Note: the PDK is modified. The flow below ran on ASAP7 with modified .lib files, in which the cells' delays, pin capacitances and power were randomly rescaled. The results are therefore not those of the original ASAP7. The other PDK files (.lef, .gds, wire RC) are unchanged.

==> config.mk <==
export PLATFORM = asap7
export DESIGN_NAME = ltpi_frame_tx_sched
export DESIGN_NICKNAME = d
export VERILOG_FILES = /design/src/rtl/ltpi_pkg.sv /design/src/rtl/ltpi_crc8_bytes.sv /design/src/rtl/ltpi_frame_tx_sched.sv
export SDC_FILE = /design/constraint.sdc
export NUM_CORES = 1
export LEC_CHECK = 0
export BUFFER_PORTS_ARGS = -buffer_cell BUFx2_ASAP7_75t_R
export CORE_ASPECT_RATIO = 0.75
export CORE_UTILIZATION = 55
export CORNER = TC
export DETAILED_ROUTE_END_ITERATION = 10
export PLACE_DENSITY = 0.8
export SETUP_SLACK_MARGIN = 50.0
export SYNTH_ARGS = -nofsm -noshare
export SYNTH_HDL_FRONTEND = slang
export SYNTH_SLANG_ARGS = --single-unit
export TC_NLDM_LIB_FILES = /design/modified/asap7sc7p5t_AO_RVT_TT_nldm_211120.lib /design/modified/asap7sc7p5t_INVBUF_RVT_TT_nldm_220122.lib /design/modified/asap7sc7p5t_OA_RVT_TT_nldm_211120.lib /design/modified/asap7sc7p5t_SIMPLE_RVT_TT_nldm_211120.lib /design/modified/asap7sc7p5t_SEQ_RVT_TT_nldm_220123.lib
export TNS_END_PERCENT = 50
==> constraint.sdc <==
# times in ps, capacitances in fF
create_clock -name i_clk -period 910 [get_ports i_clk]
set_clock_uncertainty 5 [all_clocks]
set_input_delay 45.5 -clock i_clk [delete_from_list [all_inputs] [get_ports i_clk]]
set_output_delay 45.5 -clock i_clk [all_outputs]
set_load 2 [all_outputs]
==> src/rtl/ltpi_pkg.sv <==
// rtl/ltpi_pkg.sv - shared LTPI constants, scheduler state type and CRC-8 byte step.
package ltpi_pkg;

    localparam logic [7:0] LTPI_CRC8_POLY   = 8'h07;
    localparam logic [7:0] LTPI_COMMA_K28_5 = 8'hBC;

    typedef enum logic {
        IDLE = 1'b0,
        RUN  = 1'b1
    } ltpi_sched_state_t;

    // One byte of an MSB-first CRC-8 over LTPI_CRC8_POLY.
    function automatic logic [7:0] ltpi_crc8_step(input logic [7:0] crc, input logic [7:0] data);
        logic [7:0] c;
        c = crc ^ data;
        for (int i = 0; i < 8; i++) begin
            c = c[7] ? ((c << 1) ^ LTPI_CRC8_POLY) : (c << 1);
        end
        return c;
    endfunction

endpackage

==> src/rtl/ltpi_crc8_bytes.sv <==
// rtl/ltpi_crc8_bytes.sv - combinational CRC-8 (init 0, no final xor) over NBYTES bytes, byte 0 first.
module ltpi_crc8_bytes
    import ltpi_pkg::*;
#(
    parameter int NBYTES = 15
) (
    input  logic [NBYTES*8-1:0] i_data,
    output logic [7:0]          o_crc
);

    always_comb begin
        o_crc = '0;
        for (int i = 0; i < NBYTES; i++) begin
            o_crc = ltpi_crc8_step(o_crc, i_data[8*i +: 8]);
        end
    end

endmodule

==> src/rtl/ltpi_frame_tx_sched.sv <==
// rtl/ltpi_frame_tx_sched.sv - snapshots an LTPI frame, appends CRC-8 and emits LANES-byte beats at a programmable period.
module ltpi_frame_tx_sched
    import ltpi_pkg::*;
#(
    parameter int  FRAME_BYTES = 16,
    parameter int  LANES       = 1,
    parameter int  CNT_W       = 6,
    localparam int BEATS       = FRAME_BYTES / LANES,
    localparam int OFF_W       = (BEATS > 1) ? $clog2(BEATS) : 1
) (
    input  logic                         i_clk,
    input  logic                         i_reset,
    input  logic                         i_enable,
    input  logic [CNT_W-1:0]             i_period_max,
    input  logic [(FRAME_BYTES-1)*8-1:0] i_frame_in,
    output logic                         o_frame_ack,
    output logic                         o_sym_valid,
    output logic [LANES*8-1:0]           o_sym_data,
    output logic [LANES-1:0]             o_sym_k,
    output logic [OFF_W-1:0]             o_sym_offset,
    output logic                         o_frame_start
);

    ltpi_sched_state_t r_state;
    ltpi_sched_state_t w_state_nxt;

    logic [(FRAME_BYTES-1)*8-1:0] r_snap;
    logic [CNT_W-1:0]             r_period;
    logic [CNT_W-1:0]             r_cnt;
    logic [OFF_W-1:0]             r_beat;
    logic                         r_valid;
    logic                         r_ack;
    logic                         r_loaded;

    logic                         w_tick;
    logic                         w_last;
    logic                         w_capture;
    logic                         w_advance;
    logic [7:0]                   w_crc;
    logic [FRAME_BYTES*8-1:0]     w_frame;
    logic [LANES*8-1:0]           w_data;
    logic [LANES-1:0]             w_k;

    assign w_tick = (r_state == RUN) && (r_cnt == r_period - CNT_W'(1));
    assign w_last = (r_beat == OFF_W'(BEATS - 1));

    always_ff @(posedge i_clk or posedge i_reset) begin
        if (i_reset) begin
            r_state <= IDLE;
        end else begin
            r_state <= w_state_nxt;
        end
    end

    always_comb begin
        w_state_nxt = r_state;
        w_capture   = 1'b0;
        w_advance   = 1'b0;
        case (r_state)
            IDLE: begin
                if (i_enable) begin
                    w_state_nxt = RUN;
                    w_capture   = 1'b1;
                end
            end
            RUN: begin
                if (w_tick) begin
                    if (!w_last) begin
                        w_advance = 1'b1;
                    end else if (i_enable) begin
                        w_capture = 1'b1;
                    end else begin
                        w_state_nxt = IDLE;
                    end
                end
            end
            default: w_state_nxt = IDLE;
        endcase
    end

    // The beat counter and snapshot only move on a strobe, so the beat outputs
    // can be decoded from them and still hold steady between strobes.
    always_ff @(posedge i_clk or posedge i_reset) begin
        if (i_reset) begin
            r_snap   <= '0;
            r_period <= '0;
            r_cnt    <= '0;
            r_beat   <= '0;
            r_valid  <= 1'b0;
            r_ack    <= 1'b0;
            r_loaded <= 1'b0;
        end else begin
            r_ack   <= w_capture;
            r_valid <= w_capture | w_advance;
            if (w_capture) begin
                r_snap   <= i_frame_in;
                r_period <= (i_period_max == '0) ? CNT_W'(1) : i_period_max;
                r_beat   <= '0;
                r_cnt    <= '0;
                r_loaded <= 1'b1;
            end else begin
                if (w_advance) begin
                    r_beat <= r_beat + OFF_W'(1);
                end
                if (w_tick) begin
                    r_cnt <= '0;
                end else if (r_state == RUN) begin
                    r_cnt <= r_cnt + CNT_W'(1);
                end
            end
        end
    end

    ltpi_crc8_bytes #(
        .NBYTES (FRAME_BYTES - 1)
    ) u_crc (
        .i_data (r_snap),
        .o_crc  (w_crc)
    );

    assign w_frame = {w_crc, r_snap};

    always_comb begin
        w_data = '0;
        for (int b = 0; b < BEATS; b++) begin
            if (r_beat == OFF_W'(b)) begin
                w_data = w_frame[b*LANES*8 +: LANES*8];
            end
        end
    end

    // r_loaded keeps the K flag low on the idle beat-0 value seen after reset.
    always_comb begin
        w_k    = '0;
        w_k[0] = r_loaded && (r_beat == '0);
    end

    assign o_frame_ack   = r_ack;
    assign o_sym_valid   = r_valid;
    assign o_sym_data    = w_data;
    assign o_sym_k       = w_k;
    assign o_sym_offset  = r_beat;
    assign o_frame_start = r_valid && (r_beat == '0);

endmodule

==> asap7_excerpts/config.mk <==
# From asap7/config.mk (excerpt)
# A value set with ?= is a default, which the design's own settings replace.
export DONT_USE_CELLS          = *x1p*_ASAP7* *xp*_ASAP7*
export DONT_USE_CELLS          += SDF* ICG*
export MIN_ROUTING_LAYER       ?= M2
export MIN_CLK_ROUTING_LAYER   ?= M4
export MAX_ROUTING_LAYER       ?= M7
==> asap7_excerpts/tech.lef <==
# From asap7/lef/asap7_tech_1x_201209.lef (excerpt)
LAYER M1
  TYPE ROUTING ;
  DIRECTION VERTICAL ;
  PITCH 0.036 ;
  WIDTH 0.018 ;
END M1
LAYER M2
  TYPE ROUTING ;
  DIRECTION HORIZONTAL ;
  WIDTH 0.018 ;
  PITCH 0.045 0.036 ;
END M2
LAYER M3
  TYPE ROUTING ;
  DIRECTION VERTICAL ;
  PITCH 0.036 ;
  WIDTH 0.018 ;
END M3
LAYER M4
  TYPE ROUTING ;
  DIRECTION HORIZONTAL ;
  PITCH 0.048 ;
  WIDTH 0.024 ;
END M4
LAYER M5
  TYPE ROUTING ;
  DIRECTION VERTICAL ;
  PITCH 0.048 ;
  WIDTH 0.024 ;
END M5
LAYER M6
  TYPE ROUTING ;
  DIRECTION HORIZONTAL ;
  PITCH 0.064 ;
  WIDTH 0.032 ;
END M6
LAYER M7
  TYPE ROUTING ;
  DIRECTION VERTICAL ;
  PITCH 0.064 ;
  WIDTH 0.032 ;
  TYPE ROUTING ;
  DIRECTION VERTICAL ;
END M7
# From asap7/lef/asap7sc7p5t_28_R_1x_220121a.lef (excerpt)
SITE asap7sc7p5t
  CLASS CORE ;
  SIZE 0.054 BY 0.270 ;
END asap7sc7p5t
==> asap7_excerpts/setRC.tcl <==
# From asap7/setRC.tcl (excerpt)
# Resistance in kohm and capacitance in fF, per um of wire. Final timing uses extracted values instead.
set_layer_rc -layer M2 -resistance 4.62311E-02 -capacitance 1.84542E-01
set_layer_rc -layer M3 -resistance 3.63251E-02 -capacitance 1.53955E-01
set_layer_rc -layer M4 -resistance 2.03083E-02 -capacitance 1.89434E-01
set_layer_rc -layer M5 -resistance 1.93005E-02 -capacitance 1.71593E-01
set_layer_rc -layer M6 -resistance 1.18619E-02 -capacitance 1.76146E-01
set_layer_rc -layer M7 -resistance 1.25311E-02 -capacitance 1.47030E-01
set_wire_rc -signal -resistance 3.23151E-02 -capacitance 1.73323E-01
set_wire_rc -clock -resistance 5.13971E-02 -capacitance 1.44549E-01
==> asap7_excerpts/modified/cells.lib <==
/* Modified .lib (not the original ASAP7 values) */
/* An excerpt, not the whole library; the values are the modified ones that the flow read. Cells:
   for some kinds of gate, the type with the most instances after synthesis of run 1. Some cells of
   the worst setup path after synthesis of run 1 are included. Some of that path's arcs have their
   delay table, with only the index points near the path's slews and loads. Of an arc's conditions,
   only those that set its delay on the path are kept. Further tables are examples, with their first
   few index points only. All files have the units and conditions of the first. Other cells,
   attributes and tables are omitted. */
/* /design/modified/asap7sc7p5t_AO_RVT_TT_nldm_211120.lib (modified) */
library (asap7sc7p5t_AO_RVT_TT_nldm_211120) {
  delay_model : table_lookup;
  capacitive_load_unit (1,ff);
  leakage_power_unit : "1pW";
  time_unit : "1ps";
  voltage_unit : "1V";
  nom_voltage : 0.7;
  lu_table_template (delay_template_7x7_x1) {
    variable_1 : input_net_transition;
    variable_2 : total_output_net_capacitance;
  }
  cell (AO21x1_ASAP7_75t_R) {
    area : 0.08748;
    leakage_power () {
      value : 117.693;
    }
    pin (Y) {
      direction : output;
      function : "(A1 * A2) + (B)";
      timing () {
        related_pin : "A1";
        timing_sense : positive_unate;
        timing_type : combinational;
        cell_rise (delay_template_7x7_x1) {
          index_1 ("5, 10, 20");
          index_2 ("0.72, 1.44, 2.88");
          values ( \
            "12.7897, 15.2999, 19.8614", \
            "13.6395, 16.1486, 20.7058", \
            "15.2005, 17.7123, 22.2788" \
          );
        }
      }
    }
    pin (A1) {
      direction : input;
      capacitance : 0.66167;
      rise_capacitance : 0.66167;
      fall_capacitance : 0.6515;
    }
    pin (A2) {
      direction : input;
      capacitance : 0.678324;
      rise_capacitance : 0.678324;
      fall_capacitance : 0.677836;
    }
    pin (B) {
      direction : input;
      capacitance : 0.679177;
      rise_capacitance : 0.671767;
      fall_capacitance : 0.679177;
    }
  }
}
/* /design/modified/asap7sc7p5t_INVBUF_RVT_TT_nldm_220122.lib (modified) */
library (asap7sc7p5t_INVBUF_RVT_TT_nldm_211120) {
  lu_table_template (delay_template_7x7_x1) {
    variable_1 : input_net_transition;
    variable_2 : total_output_net_capacitance;
  }
  cell (BUFx2_ASAP7_75t_R) {
    area : 0.0729;
    leakage_power () {
      value : 147.34;
    }
    pin (Y) {
      direction : output;
      function : "A";
    }
    pin (A) {
      direction : input;
      capacitance : 0.454137;
      rise_capacitance : 0.454137;
      fall_capacitance : 0.454095;
    }
  }
  cell (BUFx6f_ASAP7_75t_R) {
    area : 0.1458;
    pin (Y) {
      direction : output;
      function : "A";
      timing () {
        related_pin : "A";
        timing_sense : positive_unate;
        timing_type : combinational;
        cell_fall (delay_template_7x7_x1) {
          index_1 ("10, 20");
          index_2 ("2.88, 5.76");
          values ( \
            "18.0395, 20.3349", \
            "21.6856, 23.9485" \
          );
        }
      }
    }
    pin (A) {
      direction : input;
      capacitance : 1.02244;
      rise_capacitance : 1.02144;
      fall_capacitance : 1.02244;
    }
  }
  cell (INVx1_ASAP7_75t_R) {
    area : 0.04374;
    leakage_power () {
      value : 56.7863;
    }
    pin (Y) {
      direction : output;
      function : "!A";
      timing () {
        related_pin : "A";
        timing_sense : negative_unate;
        timing_type : combinational;
        cell_rise (delay_template_7x7_x1) {
          index_1 ("5, 10, 20");
          index_2 ("0.72, 1.44");
          values ( \
            "8.08137, 11.5143", \
            "10.1783, 13.5906", \
            "13.564, 17.8643" \
          );
        }
      }
    }
    pin (A) {
      direction : input;
      capacitance : 0.756312;
      rise_capacitance : 0.756312;
      fall_capacitance : 0.755969;
    }
  }
}
/* /design/modified/asap7sc7p5t_OA_RVT_TT_nldm_211120.lib (modified) */
library (asap7sc7p5t_OA_RVT_TT_nldm_211120) {
  lu_table_template (delay_template_7x7_x1) {
    variable_1 : input_net_transition;
    variable_2 : total_output_net_capacitance;
  }
  power_lut_template (power_template_7x7_x1) {
    variable_1 : input_transition_time;
    variable_2 : total_output_net_capacitance;
  }
  cell (OA21x2_ASAP7_75t_R) {
    area : 0.10206;
    leakage_power () {
      value : 257.842;
    }
    pin (Y) {
      direction : output;
      function : "(A1 * B) + (A2 * B)";
      timing () {
        related_pin : "A2";
        timing_sense : positive_unate;
        timing_type : combinational;
        cell_fall (delay_template_7x7_x1) {
          index_1 ("5, 10, 20");
          index_2 ("1.44, 2.88");
          values ( \
            "21.3746, 24.4826", \
            "22.6015, 25.7196", \
            "25.4371, 28.5539" \
          );
        }
      }
      internal_power () {
        related_pin : "B";
        when : "(!A1 * A2)";
        rise_power (power_template_7x7_x1) {
          index_1 ("5, 10");
          index_2 ("1.44, 2.88, 5.76");
          values ( \
            "0.135589, 0.142142, 0.148789", \
            "0.132699, 0.139053, 0.145871" \
          );
        }
      }
    }
    pin (A1) {
      direction : input;
      capacitance : 0.63234;
      rise_capacitance : 0.623745;
      fall_capacitance : 0.63234;
    }
    pin (A2) {
      direction : input;
      capacitance : 0.666776;
      rise_capacitance : 0.665673;
      fall_capacitance : 0.666776;
    }
    pin (B) {
      direction : input;
      capacitance : 0.652826;
      rise_capacitance : 0.652826;
      fall_capacitance : 0.644227;
    }
  }
}
/* /design/modified/asap7sc7p5t_SIMPLE_RVT_TT_nldm_211120.lib (modified) */
library (asap7sc7p5t_SIMPLE_RVT_TT_nldm_211120) {
  lu_table_template (delay_template_7x7_x1) {
    variable_1 : input_net_transition;
    variable_2 : total_output_net_capacitance;
  }
  power_lut_template (power_template_7x7_x1) {
    variable_1 : input_transition_time;
    variable_2 : total_output_net_capacitance;
  }
  cell (AND3x1_ASAP7_75t_R) {
    area : 0.08748;
    leakage_power () {
      value : 105.798;
    }
    pin (Y) {
      direction : output;
      function : "(A * B * C)";
      timing () {
        related_pin : "A";
        timing_sense : positive_unate;
        timing_type : combinational;
        cell_rise (delay_template_7x7_x1) {
          index_1 ("5, 10, 20");
          index_2 ("0.72, 1.44, 2.88");
          values ( \
            "17.7416, 20.8053, 26.0449", \
            "18.7912, 21.8932, 27.0726", \
            "21.1127, 24.1256, 29.356" \
          );
        }
      }
    }
    pin (A) {
      direction : input;
      capacitance : 0.548472;
      rise_capacitance : 0.547865;
      fall_capacitance : 0.548472;
    }
    pin (B) {
      direction : input;
      capacitance : 0.514304;
      rise_capacitance : 0.514304;
      fall_capacitance : 0.503224;
    }
    pin (C) {
      direction : input;
      capacitance : 0.51363;
      rise_capacitance : 0.51363;
      fall_capacitance : 0.501528;
    }
  }
  cell (NAND2x1_ASAP7_75t_R) {
    area : 0.08748;
    leakage_power () {
      value : 152.363;
    }
    pin (Y) {
      direction : output;
      function : "(!A) + (!B)";
      timing () {
        related_pin : "A";
        timing_sense : negative_unate;
        timing_type : combinational;
        cell_rise (delay_template_7x7_x1) {
          index_1 ("5, 10");
          index_2 ("0.72, 1.44");
          values ( \
            "8.50922, 10.9399", \
            "9.91585, 12.4263" \
          );
        }
      }
    }
    pin (A) {
      direction : input;
      capacitance : 0.831754;
      rise_capacitance : 0.831754;
      fall_capacitance : 0.801336;
    }
    pin (B) {
      direction : input;
      capacitance : 0.831878;
      rise_capacitance : 0.830628;
      fall_capacitance : 0.831878;
    }
  }
  cell (NOR2x1_ASAP7_75t_R) {
    area : 0.08748;
    leakage_power () {
      value : 91.9103;
    }
    pin (Y) {
      direction : output;
      function : "(!A * !B)";
      timing () {
        related_pin : "A";
        timing_sense : negative_unate;
        timing_type : combinational;
        cell_rise (delay_template_7x7_x1) {
          index_1 ("5, 10");
          index_2 ("0.72, 1.44, 2.88");
          values ( \
            "9.49606, 12.3667, 18.0219", \
            "11.0345, 13.9278, 19.6124" \
          );
        }
      }
    }
    pin (A) {
      direction : input;
      capacitance : 1.08147;
      rise_capacitance : 1.04084;
      fall_capacitance : 1.08147;
    }
    pin (B) {
      direction : input;
      capacitance : 1.09855;
      rise_capacitance : 1.09855;
      fall_capacitance : 1.09589;
    }
  }
  cell (OR2x2_ASAP7_75t_R) {
    area : 0.08748;
    leakage_power () {
      value : 252.312;
    }
    pin (Y) {
      direction : output;
      function : "(A) + (B)";
      timing () {
        related_pin : "A";
        timing_sense : positive_unate;
        timing_type : combinational;
        cell_rise (delay_template_7x7_x1) {
          index_1 ("5, 10, 20");
          index_2 ("1.44, 2.88");
          values ( \
            "20.1853, 23.8659", \
            "22.11, 25.808", \
            "25.7837, 29.434" \
          );
        }
      }
    }
    pin (A) {
      direction : input;
      capacitance : 0.582725;
      rise_capacitance : 0.569777;
      fall_capacitance : 0.582725;
    }
    pin (B) {
      direction : input;
      capacitance : 0.598879;
      rise_capacitance : 0.598879;
      fall_capacitance : 0.597493;
    }
  }
  cell (TIEHIx1_ASAP7_75t_R) {
    area : 0.04374;
    leakage_power () {
      value : 1.28018;
    }
    pin (H) {
      direction : output;
      function : "1";
    }
  }
  cell (XNOR2x1_ASAP7_75t_R) {
    area : 0.17496;
    pin (Y) {
      direction : output;
      function : "(A * B) + (!A * !B)";
      timing () {
        related_pin : "A";
        timing_sense : positive_unate;
        timing_type : combinational;
        when : "B";
        cell_rise (delay_template_7x7_x1) {
          index_1 ("10, 20, 40");
          index_2 ("0.72, 1.44, 2.88");
          values ( \
            "20.275, 22.3087, 25.781", \
            "23.3395, 25.363, 28.876", \
            "28.4408, 30.621, 34.1557" \
          );
        }
        cell_fall (delay_template_7x7_x1) {
          index_1 ("10, 20, 40, 80");
          index_2 ("0.72, 1.44, 2.88");
          values ( \
            "19.1979, 21.405, 25.5698", \
            "22.4373, 24.6989, 28.8605", \
            "27.7018, 29.9548, 34.2116", \
            "34.9589, 37.428, 41.8504" \
          );
        }
      }
    }
    pin (A) {
      direction : input;
      capacitance : 1.42839;
      rise_capacitance : 1.39718;
      fall_capacitance : 1.42839;
    }
    pin (B) {
      direction : input;
      capacitance : 1.42537;
      rise_capacitance : 1.41511;
      fall_capacitance : 1.42537;
    }
  }
  cell (XNOR2x2_ASAP7_75t_R) {
    area : 0.16038;
    leakage_power () {
      value : 416.305;
    }
    pin (Y) {
      direction : output;
      function : "(A * B) + (!A * !B)";
      internal_power () {
        related_pin : "B";
        when : "!A";
        rise_power (power_template_7x7_x1) {
          index_1 ("5, 10, 20");
          index_2 ("1.44, 2.88, 5.76");
          values ( \
            "0.377062, 0.383097, 0.389028", \
            "0.374014, 0.379799, 0.385512", \
            "0.369525, 0.37531, 0.381348" \
          );
        }
      }
    }
    pin (A) {
      direction : input;
      capacitance : 0.914296;
      rise_capacitance : 0.910289;
      fall_capacitance : 0.914296;
    }
    pin (B) {
      direction : input;
      capacitance : 0.883927;
      rise_capacitance : 0.883927;
      fall_capacitance : 0.785624;
    }
  }
}
/* /design/modified/asap7sc7p5t_SEQ_RVT_TT_nldm_220123.lib (modified) */
library (asap7sc7p5t_SEQ_RVT_TT_nldm_220123) {
  lu_table_template (delay_template_7x7) {
    variable_1 : input_net_transition;
    variable_2 : total_output_net_capacitance;
  }
  power_lut_template (passive_power_template_7x1) {
    variable_1 : input_transition_time;
  }
  cell (DFFASRHQNx1_ASAP7_75t_R) {
    area : 0.37908;
    leakage_power () {
      value : 424.176;
    }
    pin (QN) {
      direction : output;
      function : "IQN";
      timing () {
        related_pin : "CLK";
        timing_sense : non_unate;
        timing_type : rising_edge;
        cell_fall (delay_template_7x7) {
          index_1 ("5, 10");
          index_2 ("0.72, 1.44");
          values ( \
            "38.7141, 43.0184", \
            "39.9806, 44.2948" \
          );
        }
      }
    }
    pin (CLK) {
      direction : input;
      capacitance : 0.523076;
      rise_capacitance : 0.523076;
      fall_capacitance : 0.521038;
      internal_power () {
        when : "(!D * !RESETN * !SETN * !QN)";
        rise_power (passive_power_template_7x1) {
          index_1 ("5, 10, 20");
          values ( \
            "0.250993, 0.248262, 0.243674" \
          );
        }
      }
    }
    pin (D) {
      direction : input;
      capacitance : 0.634697;
      rise_capacitance : 0.634697;
      fall_capacitance : 0.631393;
    }
    pin (RESETN) {
      direction : input;
      capacitance : 0.835963;
      rise_capacitance : 0.835963;
      fall_capacitance : 0.833176;
    }
    pin (SETN) {
      direction : input;
      capacitance : 1.21978;
      rise_capacitance : 1.21728;
      fall_capacitance : 1.21978;
    }
    ff (IQN,IQNN) {
      clear : "!SETN";
      clocked_on : "CLK";
      next_state : "!D";
      preset : "!RESETN";
    }
  }
}
(results with the modified .lib)
# Word-level counts from Yosys, hierarchy flattened
# Cells that the tools add are included.
# op_classes
n_addsub	3
multipliers	0
div	0
order_cmp	0
n_eq_ne	16
n_shift	0
mux	152
bitwise_logic	136
n_reduce_logical	7
# op_table
cell	count
two-way mux 3 bit	120
inverter 3 bit	120
two-way mux 8 bit	16
bitwise XOR 8 bit	14
equality test 4 bit (second input constant)	8
two-way mux 6 bit	4
equality test 4 x 3 -> 1 bit (second input constant)	4
equality test 4 x 2 -> 1 bit (second input constant)	2
two-way mux 1 bit	8
two-way mux 4 bit	2
adder 6 x 1 -> 6 bit (second input constant)	1
equality test 6 bit	1
logical NOT 6 bit	1
subtractor 6 x 1 -> 6 bit (second input constant)	1
adder 4 x 1 -> 4 bit (second input constant)	1
equality test 4 x 1 -> 1 bit (second input constant)	1
logical NOT 4 bit	1
case mux 1 bit (2 select lines)	2
logical AND 1 bit	3
nonzero test 3 bit	1
nonzero test 2 bit	1
inverter 1 bit	1
bitwise OR 1 bit	1
# word_totals
regBits	140
latchBits	0
mem_bits_rw	0
rom_bits	0
input_bits	129
output_inout_bits	16
mem_count	0

# Longest topological paths before layout
# Gate-level depths: netlist of run 1.
# depth
ltp_word	255
ltp_mapped	25
depth_no_buf	24

# Hierarchy
# From an unflattened synthesis of run 1, not the netlist that was laid out.
# unflattened
cells_unflattened	1364
area_unflattened_um2	195.809
# by_module_without_submodules
module	instances	cells_each	area_each_um2	seq_area_each_um2
ltpi_frame_tx_sched	1	926	123.843	53.071
ltpi_crc8_bytes	1	438	71.967	0.000

# Least setup slack after synthesis of run 1
# OpenSTA, ideal clock, no wires.
# synth_path
path_type	register to output
startpoint	reg r_snap[4]
endpoint	out o_sym_data[0]
arrival_ps	866.8
slack_ps	-7.3
stages_incl_launch_ff	26
path_cell_list	DFFASRHQNx1 BUFx6f XOR2x2 XNOR2x2 XNOR2x1 XOR2x2 XNOR2x2 XNOR2x1 XNOR2x1 XNOR2x1 XOR2x2 XNOR2x2 XNOR2x2 XNOR2x1 XNOR2x2 XOR2x2 XNOR2x2 XNOR2x1 XOR2x2 XNOR2x1 XNOR2x1 XNOR2x2 XNOR2x2 XNOR2x2 XOR2x1 OA21x2
# synth_between
elab_chain_cells	83
elab_cells_between_ends	217
classes_between	mux: 105; bitwise: 112
# synth_lines
item	line	source
from (decl)	ltpi_frame_tx_sched.sv:27	logic [(FRAME_BYTES-1)*8-1:0] r_snap;
from (signal assigned)	ltpi_frame_tx_sched.sv:96	r_snap <= i_frame_in;
two-way mux 3 bit *	ltpi_pkg.sv:17	c = c[7] ? ((c << 1) ^ LTPI_CRC8_POLY) : (c << 1);
inverter 3 bit (no source line) / bitwise XOR 8 bit (equally long branches)	-	
two-way mux 3 bit	ltpi_pkg.sv:17	
inverter 3 bit (no source line), or another cell as far along	-	
two-way mux 3 bit / bitwise XOR 8 bit (equally long branches)	ltpi_pkg.sv:17, ltpi_pkg.sv:15	
bitwise XOR 8 bit *	ltpi_pkg.sv:15	c = crc ^ data;
two-way mux 3 bit	ltpi_pkg.sv:17	
inverter 3 bit (no source line) / bitwise XOR 8 bit (equally long branches)	-	
[66 not listed]	-	
two-way mux 3 bit	ltpi_pkg.sv:17	
two-way mux 3 bit, or another cell as far along	ltpi_pkg.sv:17	
bitwise XOR 8 bit *	ltpi_pkg.sv:15	
inverter 3 bit (no source line) / bitwise XOR 8 bit (equally long branches)	-	
two-way mux 3 bit	ltpi_pkg.sv:17	
inverter 3 bit (no source line) / bitwise XOR 8 bit (equally long branches)	-	
two-way mux 3 bit * (2 in series)	ltpi_pkg.sv:17	
two-way mux 8 bit *	ltpi_frame_tx_sched.sv:126	if (r_beat == OFF_W'(b)) begin
to (decl)	ltpi_frame_tx_sched.sv:18	output logic [LANES*8-1:0] o_sym_data,
# Mark *: on every way between the ends. The rest lies on a longest branch, timed or not.

# Worst setup path in the final report of run 1
# Ends and elaborated chain as after synthesis.

# The excerpt's cells in the synthesized netlist of run 1
# synth_cells_by_type
cell	count	area_um2
XNOR2x2	248	39.774
NAND2x1	145	12.685
DFFASRHQNx1	140	53.071
OA21x2	140	14.288
XNOR2x1	109	19.071
BUFx2	41	2.989
INVx1	21	0.919
AND3x1	16	1.400
AO21x1	15	1.312
OR2x2	8	0.700
BUFx6f	4	0.583
NOR2x1	4	0.350
TIEHIx1	1	0.044
types not in the excerpt (16)	171	24.057
all cells	1063	171.242

# Worst setup path after synthesis of run 1, arc by arc
# OpenSTA, ideal clock, no wires.
# synth_path_start
path_type	register to output
launch_clock_arrival_ps	0.0
# synth_arcs
cell	arc	edges	input_transition_ps	load_fF	cell_delay_ps
DFFASRHQNx1	CLK->QN	rise->fall	0.0	1.02	39.3
BUFx6f	A->Y	fall->fall	17.7	4.63	22.2
XOR2x2	A->Y	fall->rise	10.3	0.88	32.1
XNOR2x2	B->Y	rise->fall	10.5	2.85	38.9
XNOR2x1	A->Y	fall->fall	16.6	2.74	27.3
XOR2x2	B->Y	fall->rise	24.8	3.22	43.3
XNOR2x2	A->Y	rise->fall	20.2	1.43	38.2
XNOR2x1	B->Y	fall->fall	11.8	5.16	33.1
XNOR2x1	A->Y	fall->fall	38.1	1.43	29.4
XNOR2x1	B->Y	fall->fall	19.7	1.69	25.5
XOR2x2	B->Y	fall->rise	18.7	0.88	35.5
XNOR2x2	B->Y	rise->fall	10.4	1.83	36.3
[2 not listed]	-	-	-	-	-
XNOR2x2	A->Y	rise->fall	18.4	2.74	40.9
XOR2x2	B->Y	fall->rise	16.2	0.88	34.6
XNOR2x2	B->Y	rise->fall	10.3	5.09	43.4
XNOR2x1	A->Y	fall->fall	23.8	1.82	26.8
XOR2x2	B->Y	fall->rise	19.0	3.19	41.5
XNOR2x1	A->Y	rise->rise	20.0	2.81	28.7
XNOR2x1	A->Y	rise->rise	32.1	0.88	26.9
XNOR2x2	B->Y	rise->fall	19.0	2.74	40.9
XNOR2x2	A->Y	fall->rise	16.3	0.88	30.3
XNOR2x2	B->Y	rise->fall	10.3	2.84	38.8
XOR2x1	A->Y	fall->fall	16.6	0.67	25.3
OA21x2	A2->Y	fall->fall	17.5	2.00	25.9
# synth_capture
arrival_ps	866.8
required_time_ps	859.5
slack_ps	-7.3

(results with the modified .lib)
==> results of run 1 <==
## power breakdown
group	total [mW]	internal [mW]	leakage (nW)	switching (mW)
logic	0.0344	0.0176	326	0.0165
clock network	0.159	0.0741	7.18	0.0846
registers	0.143	0.143	42.0	0
## worst reg2reg max path, delay by kind of cell (launching register included)
kind / cells / stage delay (ps)
buf+inv: 2 / 73
simple gates: 4 / 258
flops: 1 / 69
compound gates: 2 / 54
## per-stage QoR
| step | setup slack [ps] | area [um2] | hold WS, ps | power, mW |
|---|---|---|---|---|
| after detailed placement | -43.1 | 196 | 39.3 | 0.166 |
| after global placement | -34.5 | 196 | 37.6 | 0.166 |
| after floorplan | -0.211 | 177 | 36.3 | 0.157 |
| after CTS | -136 | 220 | 2.09 | 0.336 |
| final | -133 | 221 | 9.66 | 0.337 |
| after global routing | -159 | 221 | 3.12 | 0.346 |
## flip-flops by register name (all words and copies together), names as in the netlist
name          count
o_sym_offset      4
r_loaded          1
o_sym_valid       1
r_cnt             6
r_state           1
o_frame_ack       1
r_period          6
r_snap          120
## layer usage
layer	track usage	part of all wire
M7	0	0
M6	0	0.00025
M5	0.0253	0.024
M4	0.0308	0.097
M3	0.274	0.53
M2	0.284	0.34
## area by class of cell
class / count / area, um2 / share of cell area
Sequential cell: 140 / 53.1 / 0.241
Tap cell: 112 / 3.27 / 0.0148
Tie cell: 140 / 6.12 / 0.0278
Clock inverter: 13 / 1.05 / 0.00476
Multi-Input combinational cell: 855 / 114 / 0.515
Inverter: 21 / 0.962 / 0.00436
Clock buffer: 19 / 3.66 / 0.0166
Timing Repair Buffer: 504 / 38.9 / 0.176
## path summary, 6_finish.rpt
check                                     start       endpoint  slack, ps  cells after the start
min in group asynchronous               i_reset    r_period[5]         12                      3
worst min-delay path                   i_enable       r_cnt[5]         10                      4
worst min register to register         r_loaded       r_loaded         39                      1
worst max register to register  o_sym_offset[0]     r_snap[60]        436                      8
max in group asynchronous               i_reset     r_snap[56]        748                      4
worst max-delay path                  r_snap[4]  o_sym_data[0]       -133                     27
## placed cells by master, fill, tap and decap left out, types with 16 or more instances in the layout
cell type	Yosys	layout
BUFx2	41	391
XNOR2x2	248	248
NAND2x1	145	145
OA21x2	140	140
DFFASRHQNx1	140	140
TIEHIx1	1	140
XNOR2x1	109	109
BUFx3	1	106
XOR2x2	67	67
OA211x2	22	22
OA22x2	22	22
INVx1	21	20
BUFx10	0	17
AND3x1	16	16
## logic make-up after synthesis
group           count (synthesis)  share of synthesized area
compound gates                232                      0.152
flops                         140                      0.310
other cells                     1                   0.000255
simple gates                  194                     0.0999
xor+xnor                      429                      0.411
buf+inv                        67                     0.0267
## what timing repair did
action,in CTS,in global routing
cloned,0,0
endpoints found under the hold margin,134,3
pin swaps,55,31
setup endpoints to repair,8,8
hold buffers,253,1
setup buffers,9,3
gates resized for setup,8,1
==> flow_metrics.tcl, run 1 <==
set metrics [dict create \
    outcome "complete, but fails checks" \
    violations "slew limit, setup timing" \
    finish.utilization 0.718 \
    cts_tree "built" \
    synthFlopType "DFFASRHQNx1" \
    rows 56 \
    crit_fanout 5 \
    ctsLongestPathBuffers 2 \
    grt_max_degree 109 \
    cts.sinks 140 \
    syn_to_final_growth_pct 28.8 \
    cp-end-kind "output pin" \
    coreArea_um2 307 \
    fp.dieW_um 22.4 \
    tns_ps -1011 \
    port_buffers 144 \
    n_fill_cell 1312 \
    slew_viol_final 19 \
    netlist_instances 1063 \
    ant_nets 0 \
    synth.most_common_cell "XNOR2x2" \
    synth.cell_area_um2 171 \
    routedWlPerCell_um 2.21 \
    htreeDepth 4 \
    grt_pass1_wl_um 6170 \
    drc 0 \
    crit_buf_inv 3 \
    hold_path_class "input pin to flip-flop" \
    routed_via_density 6.84 \
    grt_pass1_vias 11700 \
    yosys.area.top_type "DFFASRHQNx1" \
    cp_data_arrival_time_ps 992 \
    clk_latency_ps 86 \
    max_freq_mhz 959 \
    initial_core_util 0.558 \
    layout-drive-gt1-share 0.627 \
    synth.top_cells.by_area "DFFASRHQNx1 31%, XNOR2x2 23%, XNOR2x1 11%, OA21x2 8.3%, NAND2x1 7.4%" \
    finalHoldViolCount 0 \
    ys_seq_area_frac 0.310 \
    drt_iter0_drc 228 \
    setup_viol 8 \
    syn_area_per_cell_um2 0.161 \
    clk_pin_slew_worst_paths_ps 18 \
    finalCritPeriodShare 1.15 \
    globalRouteOverflowTotal 0 \
    io_pins 145 \
    wl_m4_um 388 \
    grt.total_usage 0.126 \
    power_density_nw_per_um2 1530 \
    n_antenna_cell 0 \
    yosysWarnings 1 \
    drtPass1Iterations 4 \
    die_area_um2 387 \
    routabilityCongestion 0.620 \
    finish.net_count 1808 \
    peakVddDrop_uv 1130 \
    dp.cells 1506 \
    ys_top_cells_by_count "248 x XNOR2x2, 145 x NAND2x1, 140 x DFFASRHQNx1, 140 x OA21x2, 109 x XNOR2x1" \
    wl_m2_um 1370 \
    rsz0062_at_grt "yes" \
    root_buffer "BUFx4" \
    tightest_slew_ps 325 \
    crit_required_ps 860 \
    ys_ff_latch 140 \
    final_cells 1804 \
    cap_violations 0 \
    synth_top_area_share 0.310 \
    die-height_um 17.3 \
    leakagePower_nw 375 \
    wl_m3_um 2130 \
    vias 12300 \
    cp_top_family "XOR/XNOR gates" \
    cp-start-kind "flip-flop" \
    fin_crit_ps 1043 \
    cpPeakStageDelay_ps 56 \
    timing_worst_setup_path_type "flip-flop to output pin" \
    dpl.hpwl_um 2940 \
    ys_async_sr_fraction 1.00 \
    finalWirelength_um 3990 \
    numCtsBuffers 17 \
    setup_ws_ps -133 \
    ys_types 29 \
    slew_headroom -0.0142 \
    slowest_stage "DFFASRHQNx1" \
]
Power figures use the tool's default switching activity.
==> inputs of run 2 (changes only) <==
- CORE_UTILIZATION: 55 -> 45
- PLACE_DENSITY: 0.8 -> 0.66
- clock period: 910 -> 1230 ps (I/O delays scaled with it)
(results with the modified .lib)
==> run 2 against run 1 <==
Against the previous run:
- sequential share of layout area up 2.9 points
- wire length down 7.7%
- worst setup slack better by 290 ps
- register-to-register slack better by 250 ps
- cell count down 17%
- the run now ends clean
==> flow_metrics.tcl, run 2 (synthesis results as in run 1) <==
set metrics [dict create \
    root_buffer "BUFx8" \
    grt_pass1_wl_um 5510 \
    crit_buf_inv 1 \
    rsz0062_at_grt "no" \
    slew_viol_final 0 \
    cts_tree "built" \
    outcome "finished clean" \
    setup_viol 0 \
    peakVddDrop_uv 722 \
    crit_fanout 5 \
    final_cells 1490 \
    grt.total_usage 0.0961 \
    crit_required_ps 1164 \
    r2r-end "r_snap[24]" \
    cp_data_arrival_time_ps 1007 \
    routedWlPerCell_um 2.47 \
    layout_commonest_cell "XNOR2x2" \
    cts-resized-gates 0 \
    numCtsBuffers 17 \
    ant_nets 0 \
    cp-startpoint "r_snap[7]" \
    die-height_um 18.9 \
    n_fill_cell 1815 \
    drt_iter0_drc 240 \
    leakagePower_nw 337 \
    finalHoldViolCount 0 \
    finish.net_count 1483 \
    rr_worst_depth 10 \
    r2r_setup_slack_ps 688 \
    drc 0 \
    final_cell_mix "248 x XNOR2x2, 175 x BUFx2, 145 x NAND2x1" \
    rows 62 \
    tightest_slew_ps 246 \
    initial_core_util 0.455 \
    power_density_nw_per_um2 1360 \
    coreArea_um2 376 \
    largest-register "r_snap" \
    grt_pass1_vias 9609 \
    vias 10700 \
    fp.dieW_um 24.5 \
    largest_reg_flops 120 \
    cts.sinks 140 \
    slew_headroom 0.230 \
    layout-drive-gt1-share 0.538 \
    clk_pin_slew_worst_paths_ps 14 \
    slowest_stage "DFFASRHQNx1" \
    dpl.hpwl_um 2940 \
    n_antenna_cell 0 \
    drtPass1Iterations 4 \
    htreeDepth 4 \
    hold_path_depth 2 \
    clk_latency_ps 77 \
    crit_top_cell "XNOR2x1" \
    die_area_um2 463 \
    routabilityCongestion 0.590 \
    cp-end-kind "output pin" \
    worstReg2RegStart "r_cnt[5]" \
    grt_max_degree 95 \
    globalRouteOverflowTotal 0 \
    cap_violations 0 \
    hold_start "i_frame_in[45]" \
    port_buffers 144 \
    holdPathEnd "r_snap[45]" \
    reg_top3 "r_snap: 120 flops, r_cnt: 6 flops, r_period: 6 flops" \
    tns_ps 0 \
    io_pins 145 \
    routed_via_density 7.15 \
    syn_to_final_growth_pct 15.0 \
    finalCritPeriodShare 0.872 \
    cp-start-kind "flip-flop" \
    timing_worst_setup_path_type "flip-flop to output pin" \
    cp_top_family "XOR/XNOR gates" \
    ctsLongestPathBuffers 2 \
    dp.cells 1428 \
    hold_path_class "input pin to flip-flop" \
    cpPeakStageDelay_ps 61 \
    fin_crit_ps 1073 \
    max_freq_mhz 932 \
    finalWirelength_um 3680 \
]
[run 2: cell count changes in the layout (fill, tap and decap cells not counted), sizes merged]
cell  change
BUF     -325
INV       -1
[run 2: power breakdown]
group          leakage (nW)  switching [mW]  internal (mW)
sequential             42.0               0          0.107
clock                  10.3          0.0654         0.0809
combinational           285         0.00944        0.00560
[run 2: final cells by class]
cell class                      count  area [um2]  share of cell area
Tie cell                          140        6.12              0.0311
Multi-Input combinational cell    855         114               0.577
Timing Repair Buffer              179        13.2              0.0672
Inverter                           21       0.962             0.00489
Clock inverter                     12       0.875             0.00444
Sequential cell                   140        53.1               0.270
Clock buffer                       19        5.48              0.0278
Tap cell                          124        3.62              0.0184
[run 2: metal layers]
metal,part of all wire,track usage,wire (um)
M3,0.50,0.191,1830
M5,0.032,0.0243,117
M4,0.073,0.0269,268
M6,0,0,0
M2,0.40,0.229,1460
M7,0,0,0
[run 2: worst max-delay path by stage]
stage | depth (start not counted) | end
2_1_floorplan | 25 | o_sym_data[0]
3_3_place_gp | 25 | o_sym_data[0]
3_5_place_dp | 25 | o_sym_data[0]
4_1_cts | 25 | o_sym_data[0]
5_1_grt | 25 | o_sym_data[0]
6_report | 25 | o_sym_data[0]
[run 2: what timing repair did]
item                                   CTS  global route
setup buffers                            0             0
hold buffers                            16            15
endpoints found under the hold margin   16            15
[run 2: per-stage QoR]
stage | util | setup slack, ps | hold slack, ps | power [mW] | instance area, um2
floorplan | - | 297 | 36.3 | 0.117 | 177
global placement | 0.501 | 247 | 37.8 | 0.123 | 188
detailed placement | 0.501 | 238 | 37.9 | 0.123 | 188
CTS | 0.521 | 154 | 0.0949 | 0.269 | 196
global route | 0.524 | 129 | 0.0553 | 0.276 | 197
finish | 0.524 | 157 | 3.94 | 0.268 | 197
[run 2: worst register-to-register path, delay by kind of cell (launching register included)]
family,cells,stage delay [ps]
XOR/XNOR,1,42
flip-flops,1,51
AO/OA/AOI/OAI,3,136
AND/OR/NAND/NOR,4,166
buffers and inverters,2,126
==> inputs of run 3 (changes only) <==
- clock period: 1230 -> 1380 ps (I/O delays scaled with it)
(results with the modified .lib)
==> run 3 against run 2 <==
Against the previous run:
- total power down 9.3%
- register-to-register slack improved by 16 ps
- hold slack improved by 5.2 ps
- global-route usage rose by 0.12 points
- worst setup slack improved by 140 ps
- clock power down 7%
- count of clock-buffer cells in the layout grew 2
- cell area is 0.97% lower
- non-clock buffer count shrank 31
- wire length decreased by 0.16%
- sequential power decreased by 11%
- combinational power shrank 19%
- largest cell class unchanged
==> flow_metrics.tcl, run 3 (synthesis results as in run 1) <==
set metrics [dict create \
    outcome "finished clean" \
    finalHoldViolCount 0 \
    cp-start-kind "flip-flop" \
    fp.dieW_um 24.5 \
    routedWlPerCell_um 2.52 \
    grt_max_degree 87 \
    vias 10700 \
    layout-drive-gt1-share 0.528 \
    final_cells 1460 \
    hold_buffers 0 \
    finalInstanceArea_um2 195 \
    crit_fanout 5 \
    r2r-end "r_snap[73]" \
    largest_reg_flops 120 \
    final_cell_mix "248 x XNOR2x2, 145 x NAND2x1, 144 x BUFx2" \
    leakagePower_nw 336 \
    grt_pass1_wl_um 5590 \
    slew_headroom 0.162 \
    grt_pass1_vias 9734 \
    globalRouteOverflowTotal 0 \
    crit_top_cell "XNOR2x1" \
    dpl_cell_area_um2 188 \
    cts.sinks 140 \
    finalCritPeriodShare 0.784 \
    wl_m2_um 1450 \
    ctsLongestPathBuffers 2 \
    r2r_setup_slack_ps 705 \
    rows 62 \
    largest-register "r_snap" \
    endpoint "o_sym_data[0]" \
    drc 0 \
    routabilityCongestion 0.590 \
    max_freq_mhz 924 \
    crit_required_ps 1306 \
    hold_path_class "input pin to flip-flop" \
    cp-startpoint "r_snap[1]" \
    cpPeakStageDelay_ps 58 \
    power_density_nw_per_um2 1250 \
    n_antenna_cell 0 \
    rr_worst_depth 11 \
    wl_m4_um 291 \
    slew_viol_final 0 \
    slowest_stage "DFFASRHQNx1" \
    dp.cells 1428 \
    ant_nets 0 \
    rsz0062_at_grt "no" \
    setup_viol 0 \
    tns_ps 0 \
    die-height_um 18.9 \
    die_area_um2 463 \
    cp-end-kind "output pin" \
    dpl.hpwl_um 2930 \
    cts_tree "built" \
    cp_data_arrival_time_ps 1008 \
    finalWirelength_um 3670 \
    reg_top3 "r_snap: 120 flops, r_cnt: 6 flops, r_period: 6 flops" \
    port_buffers 144 \
    htreeDepth 4 \
    cp_top_family "XOR/XNOR gates" \
    clk_latency_ps 79 \
    fin_crit_ps 1082 \
    syn_to_final_growth_pct 13.9 \
    crit_cells 25 \
    finish.net_count 1452 \
    tightest_slew_ps 268 \
    coreArea_um2 376 \
    crit_buf_inv 1 \
    cts-resized-gates 0 \
    post-cts-setup-buffers 0 \
    finish.utilization 0.519 \
    routed.top_layer "M5" \
    wl_m3_um 1810 \
    drt_iter0_drc 310 \
    grt.total_usage 0.0973 \
    timing_worst_setup_path_type "flip-flop to output pin" \
    drtPass1Iterations 4 \
    worstReg2RegStart "r_cnt[5]" \
    peakVddDrop_uv 855 \
    cap_violations 0 \
    clk_pin_slew_worst_paths_ps 15 \
    root_buffer "BUFx8" \
    initial_core_util 0.455 \
    numCtsBuffers 17 \
    layout_commonest_cell "XNOR2x2" \
    fin_total_pwr_uw 243 \
    routed_via_density 7.30 \
    io_pins 145 \
]
[run 3: changes by cell type in the layout (fill, tap and decap cells not counted), sizes merged]
cell,change
BUF,-29
INV,-1
[run 3: worst min path at each step]
stage,startpoint,end,cells after the start
after floorplan,r_loaded,r_loaded,1
after global placement,r_loaded,r_loaded,1
after detailed placement,r_loaded,r_loaded,1
after CTS,i_frame_in[26],r_snap[26],2
after global routing,i_frame_in[32],r_snap[32],2
final,i_frame_in[15],r_snap[15],2
[run 3: power breakdown]
group / total [mW] / internal (mW) / switching [mW]
combinational: 0.0124 / 0.00407 / 0.00808
sequential: 0.0951 / 0.0950 / 0
clock: 0.136 / 0.0770 / 0.0589
[run 3: per-layer routing]
metal  GRT usage  vias to the layer above
M3         0.193                      621
M5        0.0246                        0
M7             0                        -
M2         0.232                     6198
M1             -                     3708
M6             0                        0
M4        0.0258                      127
[run 3: area by class of cell]
type	instances	area (um2)
inverter	21	0.962
multi-input combinational	855	114
tie	140	6.12
fill	1841	181
clock inverter	11	0.816
timing repair buffer	148	11.0
sequential	140	53.1
tap	124	3.62
clock buffer	21	5.89
[run 3: through the flow]
| step | hold WS, ps | worst slack (ps) |
|---|---|---|
| 2_1_floorplan | 36.3 | 439 |
| 3_5_place_dp | 37.9 | 379 |
| 4_1_cts | 5.49 | 294 |
| 3_3_place_gp | 37.8 | 390 |
| 6_report | 9.14 | 298 |
| 5_1_grt | 5.00 | 271 |
[run 3: worst reg2reg max path, stage by stage (launching register included)]
cell,delay (ps)
DFFASRHQNx1,51
XOR2x2,42
INVx1,11
AND3x1,14
OA211x2,27
OR2x2,25
AND5x1,26
AO21x1,27
NAND2x1,88
BUFx3,124
BUFx6f,121
OA21x2,96
